## config.mk

```make
export PLATFORM = ihp-sg13g2
export DESIGN_NAME = learning_key_encoder
export DESIGN_NICKNAME = d
export VERILOG_FILES = /design/src/rtl/learning_key_encoder.sv
export SDC_FILE = /design/constraint.sdc
export NUM_CORES = 1
export LEC_CHECK = 0
export BUFFER_PORTS_ARGS = -buffer_cell sg13g2_buf_4
export CORE_MARGIN = 25
export CORE_UTILIZATION = 41
export DETAILED_ROUTE_END_ITERATION = 10
export MAX_ROUTING_LAYER = Metal4
export PLACE_DENSITY = 0.56
export SLEW_MARGIN = 20
export SYNTH_ARGS = -nofsm -noshare
export SYNTH_HDL_FRONTEND = slang
export SYNTH_SLANG_ARGS = --single-unit
```

## constraint.sdc

```tcl
create_clock -name clk -period 1.7 [get_ports clk]
set_clock_uncertainty 0.05 [all_clocks]
set_input_delay 0.51 -clock clk [delete_from_list [all_inputs] [get_ports clk]]
set_output_delay 0.51 -clock clk [all_outputs]
set_load 0.02 [all_outputs]
```

## src/rtl/learning_key_encoder.sv

```systemverilog
// Debounces seven note keys plus an octave toggle and encodes the held key
// into a registered 4-bit note value with a one-cycle press strobe.
//
// Optional feature: define KEY_SYNC_EN to add a two-flop synchronizer on
// every raw input ahead of the debouncers (adds two cycles of latency).
//
// Parameters:
//   DEBOUNCE_CYCLES  consecutive mismatching cycles needed to flip an input
//   CNT_W            debounce counter width
// Ports:
//   clk         system clock
//   rst         synchronous active-high reset
//   keys        raw note switches, bit 0 = do .. bit 6 = si, high = pressed
//   octave_btn  raw octave toggle button, high = pressed
//   note_value  0 = none, 1-7 base octave, 8-14 upper octave
//   key_valid   high while note_value is nonzero
//   key_press   one-cycle strobe when note_value changes to a nonzero value
//   octave      current octave, 0 = base, 1 = upper

module learning_key_encoder #(
    parameter int DEBOUNCE_CYCLES = 2_000_000,
    parameter int CNT_W           = 21
) (
    input  logic       clk,
    input  logic       rst,
    input  logic [6:0] keys,
    input  logic       octave_btn,
    output logic [3:0] note_value,
    output logic       key_valid,
    output logic       key_press,
    output logic       octave
);

    localparam logic [CNT_W-1:0] CNT_LAST = CNT_W'(DEBOUNCE_CYCLES - 1);

    logic [7:0] raw;
    logic [7:0] cond;

    assign raw = {octave_btn, keys};

`ifdef KEY_SYNC_EN
    logic [7:0] sync1;
    logic [7:0] sync2;

    always_ff @(posedge clk) begin
        if (rst) begin
            sync1 <= '0;
            sync2 <= '0;
        end else begin
            sync1 <= raw;
            sync2 <= sync1;
        end
    end

    assign cond = sync2;
`else
    assign cond = raw;
`endif

    // Bit 7 of the debounced vector is the octave button.
    logic [7:0]       stable;
    logic [CNT_W-1:0] cnt [8];

    always_ff @(posedge clk) begin
        if (rst) begin
            stable <= '0;
            for (int i = 0; i < 8; i++) begin
                cnt[i] <= '0;
            end
        end else begin
            for (int i = 0; i < 8; i++) begin
                if (cond[i] == stable[i]) begin
                    cnt[i] <= '0;
                end else if (cnt[i] == CNT_LAST) begin
                    stable[i] <= cond[i];
                    cnt[i]    <= '0;
                end else begin
                    cnt[i] <= cnt[i] + 1'b1;
                end
            end
        end
    end

    logic       btn_prev;
    logic       oct_rise;
    logic       oct_next;
    logic [3:0] note_next;

    assign oct_rise = stable[7] & ~btn_prev;
    // The encoder sees the toggled octave on the same edge the octave
    // register flips, so a held key moves octave with no stale cycle.
    assign oct_next = octave ^ oct_rise;

    always_comb begin
        note_next = 4'd0;
        // Scan downward so the lowest held key is the last to assign.
        for (int i = 6; i >= 0; i--) begin
            if (stable[i]) begin
                note_next = 4'(i + 1) + (oct_next ? 4'd7 : 4'd0);
            end
        end
    end

    always_ff @(posedge clk) begin
        if (rst) begin
            btn_prev   <= 1'b0;
            octave     <= 1'b0;
            note_value <= 4'd0;
            key_valid  <= 1'b0;
            key_press  <= 1'b0;
        end else begin
            btn_prev   <= stable[7];
            octave     <= oct_next;
            note_value <= note_next;
            key_valid  <= (note_next != 4'd0);
            key_press  <= (note_next != note_value) && (note_next != 4'd0);
        end
    end

endmodule

```

* After elaboration in Yosys (flattened, before gate mapping)
Memories as Yosys holds them, arrays and structs flattened.
Cells that the tools add are included.
** Cells by class
- Multiplexer cells :: 122
- $add $sub $neg :: 15
- Bitwise operators :: 35
- Eq/ne operators :: 17
- Reductions and logical operators :: 10
** Operator list (count)
- $mux W21 :: 24
- $add A21 B1 Y21 const B :: 8
- $eq A21 B21 Y1 const B :: 8
- $mux W1 :: 90
- $mux W4 :: 7
- $or A1 B1 Y1 :: 24
- $add A3 B4 Y4 const A :: 4
- $reduce_and A2 Y1 :: 8
- $not A1 Y1 :: 9
- $add A2 B4 Y4 const A :: 2
- $eq A1 B1 Y1 :: 8
- $add A1 B3 Y4 const A :: 1
- $ne A4 B4 Y1 :: 1
- $reduce_bool A4 Y1 :: 1
- $mux W3 :: 1
- $and A1 B1 Y1 :: 1
- $logic_and A1 B1 Y1 :: 1
- $xor A1 B1 Y1 :: 1
** Storage, ports and cells
- Input port bits :: 10
- Register bits :: 16
- Memory bits (writable) :: 168
- Output and inout port bits :: 7
- Word-level logic and storage cells :: 213
- Memories kept :: 1
** Memory list
- cnt :: words 8, width 21, rd ports 8, clocked after memory_dff 0, write ports 8, RTL line 62 : logic [CNT_W-1:0] cnt [8];

* Depth between registers and ports, before layout
Gate-level depths: netlist of run 1.
- Word-level depth :: 14
- Depth in mapped cells :: 9
- Gate-level depth less buffers :: 6

* Worst setup path after synthesis of run 1
No wires, ideal clock.
- Path kind :: input to register
- From :: input rst
- To :: memory cnt[7][16] (netlist: cnt[1][79])
- Cell stages on the path :: 7
- Arrival time :: 1.164 ns
- Path buffers :: 4
- Slack :: 0.366 ns
- Required time :: 1.530 ns
- Library setup time :: 0.120 ns
- Cells stage by stage :: buf_1 buf_1 nor2_1 o21ai_1 buf_2 buf_4 nor2_1
** RTL lines
- start: declaration :: RTL line 25 : input logic rst,
- end: declaration :: RTL line 62

==> impl_metrics.toml, run 1 <==
[synthesis]
yosysTopAreaCell = "dfrbpq_1"
synth.area.top_cells = "dfrbpq_1, xnor2_1, nor2_1"
synth_mux_area_share_pct = 0.109
synth.most_common_cell = "dfrbpq_1"
synth-seq-cells = 184
synth_top_area_share_pct = 54.2
synthSimpleGateAreaFrac_pct = 23.8
synth_comb_area_leader = "simple AND/OR/NAND/NOR gates"
synth_top_cells_by_count = "dfrbpq_1, nor2_1, xnor2_1"
ys_warn_count = 1
yosys.area_share.xor_xnor_pct = 14.8
syn_inst = 927
netlist_area_um2 = 16600
synth.distinct_cells = 31
synth_compound_area_share_pct = 2.30
synth_area_per_cell_um2 = 17.9
synth_flop_cell = "dfrbpq_1"
synth-seq-area-share_pct = 54.2

[setup_path]
path_class = "reg2reg"
arrival_ns = 1.68
reg2reg_to = "cnt[1][41]"
cp_max_fo = 7
end_kind = "flop"
start_kind = "flop"
ff2ff_setup_slack_ns = 0.22
rr_worst_depth = 6
crit_required_ns = 1.90
r2r_start = "cnt[1][21]"

[clocking]
numCtsBuffers = 49
clockRootBuffer = "buf_8"
cts_sinks = 184
clk_pin_slew_ns = 0.03
clockBufferDepth = 3
cts_hold_buf = 0
cts-resized-gates = 0
cts_max_level = 5
cts_tree = "done"
cts_setup_buffers = 0
worstSkewPairLatency_ns = 0.37

[sta]
drv_fanout = 1
finalSetupViolCount = 0
rsz0062_at_grt = "false"
tns_ns = 0
post-route-period-util_pct = 86.9
fmax_mhz = 677
hold_slack_ns = 0.259
hold_viol = 0
fin_ws_ns = 0.223
slew_headroom_pct = 88.2
fin_crit_ns = 1.48
tightestPinTransition_ns = 0.295
drv_slew = 0

[worst_hold_path]
holdPathStages = 2
hp-start = "rst"
hold_path_end = "stable[0]"
min_path_type = "in2reg"

[power_and_ir_drop]
p_per_area_nw_per_um2 = 525
p_leak_nw = 1340
p_total_mw = 10.2
vdd_drop_max_v = 0.0140

[die]
dieArea_um2 = 63200
die_w_um = 251
num_rows = 52
io_pins = 17
fp.coreArea_um2 = 39400
initial_utilization_pct = 42.2
die_h_um = 251
n_tap_cell = 0

[drt]
wire_per_inst_um = 17.7
viasPerCell = 5.20
drt_pre_antenna_iters = 4
totalWireLength_um = 20700
drc = 0
vias = 6076
initialDrtViolationCount = 246
ant_nets = 0

[layout]
n_antenna_cell = 0
drive_gt1_share_pct = 7.19
final_nets = 1172
fin_util_pct = 49.2
area_delta_synth_final_pct = 16.6

[grt]
grt_pass1_vias = 6487
grt_pass1_wl_um = 35600
grt-ovfl-total = 0
grt_usage_pct = 6.41
grt_max_degree = 17
antenna_found_initial = 0

[place]
pre_cts_slack_ns = 0.194
dp_hpwl_um = 15000
gp_congestion = 0.523
port_buffers = 16

[run_status]
violations = "max-fanout violations"
status = "finished, violations left"

[run]
maxCapViolCount = 0
sequential cells by signal, summed over array words and instances (netlist names):
name        flops
key_press       1
note_value      4
btn_prev        1
key_valid       1
octave          1
stable          8
cnt           168
critical path, stage by stage, from the launching register on:
cell and delay [ns]:
dfrbpq_1 0.23, and4_1 0.22, and4_1 0.27, nand4_1 0.18, nand2b_1 0.18, buf_1 0.17, nor2_1 0.06
metrics by stage:
stage	area [um2]	cells
finish	19400	1168
global route	19400	1168
CTS	19400	1168
detailed placement	17800	1111
global placement	17800	1111
floorplan	18000	1110
layout make-up:
cell class                      count  area, um2
Clock buffer                       49       1500
Inverter                           33        180
Fill cell                        2267      20000
Multi-Input combinational cell    658       6810
Sequential cell                   184       9010
Clock inverter                      8       43.5
Tie cell                          184       1340
Timing Repair Buffer               52        504
per-layer routing:
layer / vias to the layer above / track usage (%) / wire length (um)
Metal2: 2568 / 11.2 / 11600
Metal5: - / - / 0
Metal4: 0 / 0.0138 / 112
Metal3: 20 / 7.67 / 9030
Metal1: 3488 / - / -
cell families (layout without fill, tap and decap cells):
kind of cell | Yosys count | after routing
other | 1 | 184
muxes | 1 | 1
buffers and inverters | 84 | 142
DFF | 184 | 184
and+or+nand+nor | 448 | 448
xor gates and xnor gates | 169 | 169
AOI/OAI and AO/OA | 40 | 40
power breakdown:
group | internal, mW | switching, mW
logic | 0.0341 | 0.100
registers | 5.88 | 0.0136
clock network | 2.80 | 1.34
worst max-delay path by stage:
| stage | start | endpoint | slack, ns | cells past startpoint |
|---|---|---|---|---|
| global route | cnt[1][82] | cnt[1][79] | 0.04 | 6 |
| CTS | cnt[1][21] | cnt[1][41] | 0.18 | 6 |
| global placement | cnt[1][21] | cnt[1][41] | 0.20 | 6 |
| floorplan | rst | cnt[1][79] | 0.37 | 7 |
| finish | cnt[1][21] | cnt[1][41] | 0.22 | 6 |
| detailed placement | cnt[1][21] | cnt[1][41] | 0.19 | 6 |
cells in the final DEF, fill, tap and decap left out, types with 20 or more instances in the layout:
| cell type | synthesis | final |
|---|---|---|
| buf_1 | 18 | 30 |
| nor4_1 | 25 | 25 |
| xnor2_1 | 91 | 91 |
| dfrbpq_1 | 184 | 184 |
| nor2_1 | 175 | 175 |
| xor2_1 | 78 | 78 |
| nand4_1 | 23 | 23 |
| tiehi | 1 | 184 |
| and2_1 | 27 | 27 |
| nand2_1 | 58 | 58 |
| nand3_1 | 70 | 70 |
| o21ai_1 | 20 | 20 |
| buf_8 | 8 | 33 |
| inv_1 | 33 | 41 |
Note: power is estimated with default switching activity, not from simulation.
==> run 2, diff against run 1 <==
Settings changed: CTS_BUF_LIST from default to sg13g2_buf_16, REMOVE_ABC_BUFFERS from default to 1.
==> run 2 against run 1 <==
Net effect: via count down 0.30%; non-clock buffer count up 5; largest power group unchanged; final area up 3.9%; global-route usage up 0.19 points; highest routed layer unchanged; critical endpoint is now cnt[1][22]; the run still ends with max-fanout violations unresolved; clock-buffer cell count unchanged; sequential share of layout area down 1.7 points; sequential power about the same.
==> impl_metrics.toml, run 2 (synthesis results as in run 1) <==
[power_and_ir_drop]
vdd_drop_max_v = 0.0103
power_frac_clock_pct = 48.8
switchingPower_mw = 1.70
combinationalPowerShare_pct = 1.2
swShare_pct = 14.4
p_total_mw = 11.8
internal_power_mw = 10.1
power_frac_seq_pct = 50.0
p_leak_nw = 1310
p_per_area_nw_per_um2 = 587

[drt]
vias = 6058
wire_per_inst_um = 18.3
initialDrtViolationCount = 282
routed-wl-metal4_um = 111
wl_metal2_um = 11900
ant_nets = 0
drc = 0
metal3_length_um = 9440
drt_pre_antenna_iters = 4
viasPerCell = 5.16
totalWireLength_um = 21500

[setup_path]
arrival_ns = 1.56
rr_worst_depth = 7
crit_required_ns = 1.81
ff2ff_setup_slack_ns = 0.25
cp_max_fo = 6
end_kind = "flop"
r2r_start = "cnt[1][38]"
path_class = "reg2reg"
start_kind = "flop"
reg2reg_to = "cnt[1][22]"

[grt]
grt_pass1_vias = 6341
antenna_found_initial = 0
grt_max_degree = 17
grt-ovfl-total = 0
grt_pass1_wl_um = 36200
grt_usage_pct = 6.59

[run]
maxCapViolCount = 0

[clocking]
cts_setup_buffers = 0
cts_tree = "done"
clockRootBuffer = "buf_16"
cts_sinks = 184
cts_hold_buf = 0
numCtsBuffers = 49
clk_pin_slew_ns = 0.02
worstSkewPairLatency_ns = 0.30
cts_max_level = 5
cts-resized-gates = 0
clockBufferDepth = 3

[layout]
largest-register = "cnt"
fillCellCount = 2205
multiInputGateArea_um2 = 6810
top_regs = "cnt: 168 flops, stable: 8 flops, note_value: 4 flops"
fin_util_pct = 51.1
largest_reg_flops = 168
area_delta_synth_final_pct = 21.1
drive_gt1_share_pct = 6.73
layout_common_cells = "dfrbpq_1, tiehi, nor2_1, xnor2_1, xor2_1"
fin_cells = 1173
seqCellArea_um2 = 9010
n_antenna_cell = 0
final_nets = 1177

[sta]
finalSetupViolCount = 0
drv_fanout = 1
post-route-period-util_pct = 85.3
drv_slew = 0
fin_crit_ns = 1.45
hold_slack_ns = 0.261
tns_ns = 0
tightestPinTransition_ns = 0.288
hold_viol = 0
rsz0062_at_grt = "false"
slew_headroom_pct = 88.5
fmax_mhz = 689

[place]
port_buffers = 16
gp_congestion = 0.531
dp_hpwl_um = 15600
dp_cells = 1116

[run_status]
violations = "max-fanout violations"
status = "finished, violations left"

[die]
die_w_um = 251
n_tap_cell = 0
fp.coreArea_um2 = 39400
die_h_um = 251
dieArea_um2 = 63200
initial_utilization_pct = 42.2
io_pins = 17
num_rows = 52

[worst_hold_path]
holdPathStages = 1
hp-start = "cnt[1][63]"
min_path_type = "reg2reg"
hold_path_end = "cnt[1][63]"
## run 2: changes by cell type in the layout (fill, tap and decap cells not counted)
| cell | delta |
|---|---|
| buf_8 | -33 |
| buf_2 | -6 |
| buf_4 | +1 |
| buf_1 | +10 |
| buf_16 | +33 |
## run 2: stage by stage
| stage | worst slack, ns | instance area (um2) |
|---|---|---|
| 5_1_grt | 0.00216 | 20100 |
| 4_1_cts | 0.230 | 20100 |
| 3_5_place_dp | 0.151 | 17900 |
| 2_1_floorplan | 0.222 | 17300 |
| 6_report | 0.250 | 20100 |
| 3_3_place_gp | 0.138 | 17900 |
## run 2: layout make-up
cell class,instances,area share (%)
Sequential cell,184,44.8
Multi-Input combinational cell,658,33.8
Clock buffer,49,11.0
Tie cell,184,6.63
Timing Repair Buffer,57,2.67
Inverter,33,0.892
Clock inverter,8,0.216
## run 2: worst max-delay path by stage
| stage | start | endpoint | slack (ns) | cells past startpoint |
|---|---|---|---|---|
| after floorplan | cnt[1][1] | cnt[1][10] | 0.22 | 4 |
| after global placement | keys[3] | cnt[0][63] | 0.14 | 6 |
| after detailed placement | keys[3] | cnt[0][63] | 0.15 | 6 |
| after CTS | cnt[1][38] | cnt[1][22] | 0.23 | 7 |
| after global routing | cnt[1][0] | cnt[1][13] | 0.002 | 5 |
| final | cnt[1][38] | cnt[1][22] | 0.25 | 7 |
## run 2: power groups by stage
stage                     clock (mW)  sequential, mW  combinational, mW
after global placement             0            5.95              0.136
final                           5.77            5.91              0.138
after floorplan                    0            5.94             0.0821
after global routing            6.08            5.91              0.163
after CTS                       5.88            5.90              0.137
after detailed placement           0            5.95              0.137
## run 2: routing by layer
metal | vias to the layer above | share of wire, % | global-route usage (%)
Metal5 | - | 0 | -
Metal2 | 2531 | 56 | 11.6
Metal1 | 3499 | - | -
Metal3 | 28 | 44 | 7.86
Metal4 | 0 | 0.52 | 0
## run 2: worst max-delay path, stage by stage, from the launching register on
cell	delay [ns]
dfrbpq_1	0.20
and2_1	0.14
nand2_1	0.07
nor4_1	0.21
nand4_1	0.24
nand2b_1	0.19
buf_1	0.17
nor2_1	0.06
==> run 3, diff against run 2 <==
Settings changed: MAX_ROUTING_LAYER Metal4 to default.
Clock period 1.7 ns to 1.8 ns, I/O delays scaled along.
==> run 3 against run 2 <==
Net effect: the flow still finishes with violations (max-fanout violations); register-to-register slack better by 0.04 ns; routed wire length shrank 3.1%; final area down 0.20%; highest routed layer unchanged; sequential cell count did not move; cell count decreased by 0.60%; power decreased by 5.8%; clock power decreased by 5.9%; sequential share of layout area grew 0.089 points; clock-buffer cell count stayed put.
==> impl_metrics.toml, run 3 (synthesis results as in run 1) <==
[clocking]
cts_max_level = 5
cts_sinks = 184
numCtsBuffers = 49
worstSkewPairLatency_ns = 0.30
cts-resized-gates = 0
cts_tree = "done"
clockRootBuffer = "buf_16"
cts_hold_buf = 0
cts_setup_buffers = 0
clk_pin_slew_ns = 0.02
clockBufferDepth = 3

[sta]
drv_fanout = 1
slew_headroom_pct = 86.2
fmax_mhz = 662
tightestPinTransition_ns = 0.345
fin_ws_ns = 0.289
hold_viol = 0
hold_slack_ns = 0.254
rsz0062_at_grt = "false"
post-route-period-util_pct = 83.9
finalSetupViolCount = 0
drv_slew = 0
fin_crit_ns = 1.51
tns_ns = 0

[power_and_ir_drop]
p_per_area_nw_per_um2 = 554
swShare_pct = 14.2
vdd_drop_max_v = 0.0178
internal_power_mw = 9.55
power_frac_clock_pct = 48.7
power_frac_seq_pct = 50.1
combinationalPowerShare_pct = 1.2
switchingPower_mw = 1.58
p_leak_nw = 1310

[layout]
top_regs = "cnt: 168 flops, stable: 8 flops, note_value: 4 flops"
area_delta_synth_final_pct = 20.9
fillCellCount = 2233
n_antenna_cell = 0
drive_gt1_share_pct = 7.03
stdcell_area_um2 = 20100
largest_reg_flops = 168
final_nets = 1170
fin_util_pct = 51.0
largest-register = "cnt"
layout_common_cells = "dfrbpq_1, tiehi, nor2_1, xnor2_1, xor2_1"

[setup_path]
cp.depth = 6
path_delay_family = "simple AND/OR/NAND/NOR gates"
path_class = "reg2reg"
startpoint = "cnt[0][63]"
endpoint = "cnt[0][75]"
cp_num_buf_inv = 1
crit_required_ns = 1.91
path_cells = "and4_1 -> and3_1 -> nand2_1 -> o21ai_1 -> buf_1 -> nor2_1"
r2r_start = "cnt[0][63]"
cp_max_fo = 7
cp_slowest_cell = "o21ai_1"
cpPeakStageDelay_ns = 0.30
end_kind = "flop"
reg2reg_to = "cnt[0][75]"
rr_worst_depth = 6
ff2ff_setup_slack_ns = 0.29
arrival_ns = 1.62
start_kind = "flop"

[place]
dpl_cell_area_um2 = 17800
pre_cts_slack_ns = 0.259
port_buffers = 16
dp_hpwl_um = 15000
gp_congestion = 0.444

[drt]
totalWireLength_um = 20800
viasPerCell = 5.12
initialDrtViolationCount = 211
vias = 5971
drt_pre_antenna_iters = 4
drc = 0
wire_per_inst_um = 17.9
ant_nets = 0

[grt]
grt_max_degree = 17
antenna_found_initial = 0
grt-ovfl-total = 0
grt_usage_pct = 4.53
grt_pass1_wl_um = 34800
grt_pass1_vias = 6243

[die]
die_w_um = 251
io_pins = 17
n_tap_cell = 0
initial_utilization_pct = 42.2
dieArea_um2 = 63200
die_h_um = 251
fp.coreArea_um2 = 39400
num_rows = 52

[worst_hold_path]
min_path_type = "reg2reg"

[run_status]
violations = "max-fanout violations"
status = "finished, violations left"

[run]
maxCapViolCount = 0
## run 3: cell count changes in the layout (fill, tap and decap cells not counted)
cell	previous run	this run
buf_1	40	30
buf_4	17	18
buf_2	0	2
## run 3: final cells by class
cell class | instances | area [um2] | share of cell area (%)
clock buffers | 49 | 2220 | 11.1
clock inverters | 8 | 43.5 | 0.217
inverters | 33 | 180 | 0.894
multi-input cells | 658 | 6810 | 33.9
flip-flops and latches | 184 | 9010 | 44.8
tie cells | 184 | 1340 | 6.64
repair buffers | 50 | 497 | 2.47
## run 3: layer usage
layer   wire length [um]  GRT usage (%)
Metal2             11600           11.0
Metal3              9170           7.50
Metal4                40              0
Metal5                 0              0
## run 3: worst min path at each step
stage / startpoint / endpoint / slack (ns) / depth (start not counted)
after global routing: cnt[1][42] / cnt[1][42] / 0.27 / 1
final: cnt[1][42] / cnt[1][42] / 0.25 / 1
after CTS: cnt[1][63] / cnt[1][63] / 0.26 / 1
after detailed placement: cnt[1][42] / cnt[1][42] / 0.25 / 1
after global placement: cnt[0][42] / cnt[0][42] / 0.25 / 1
after floorplan: cnt[0][42] / cnt[0][42] / 0.23 / 1
## run 3: per-stage QoR
step | total power, mW | instances
2_1_floorplan | 5.69 | 1059
3_3_place_gp | 5.74 | 1109
3_5_place_dp | 5.74 | 1109
4_1_cts | 11.2 | 1166
5_1_grt | 11.4 | 1166
6_report | 11.1 | 1166
## run 3: power by group through the flow
stage          sequential, mW  clock (mW)  combinational (mW)
2_1_floorplan            5.61           0              0.0776
3_3_place_gp             5.62           0               0.126
3_5_place_dp             5.62           0               0.126
4_1_cts                  5.58        5.52               0.127
5_1_grt                  5.58        5.69               0.151
6_report                 5.58        5.43               0.129
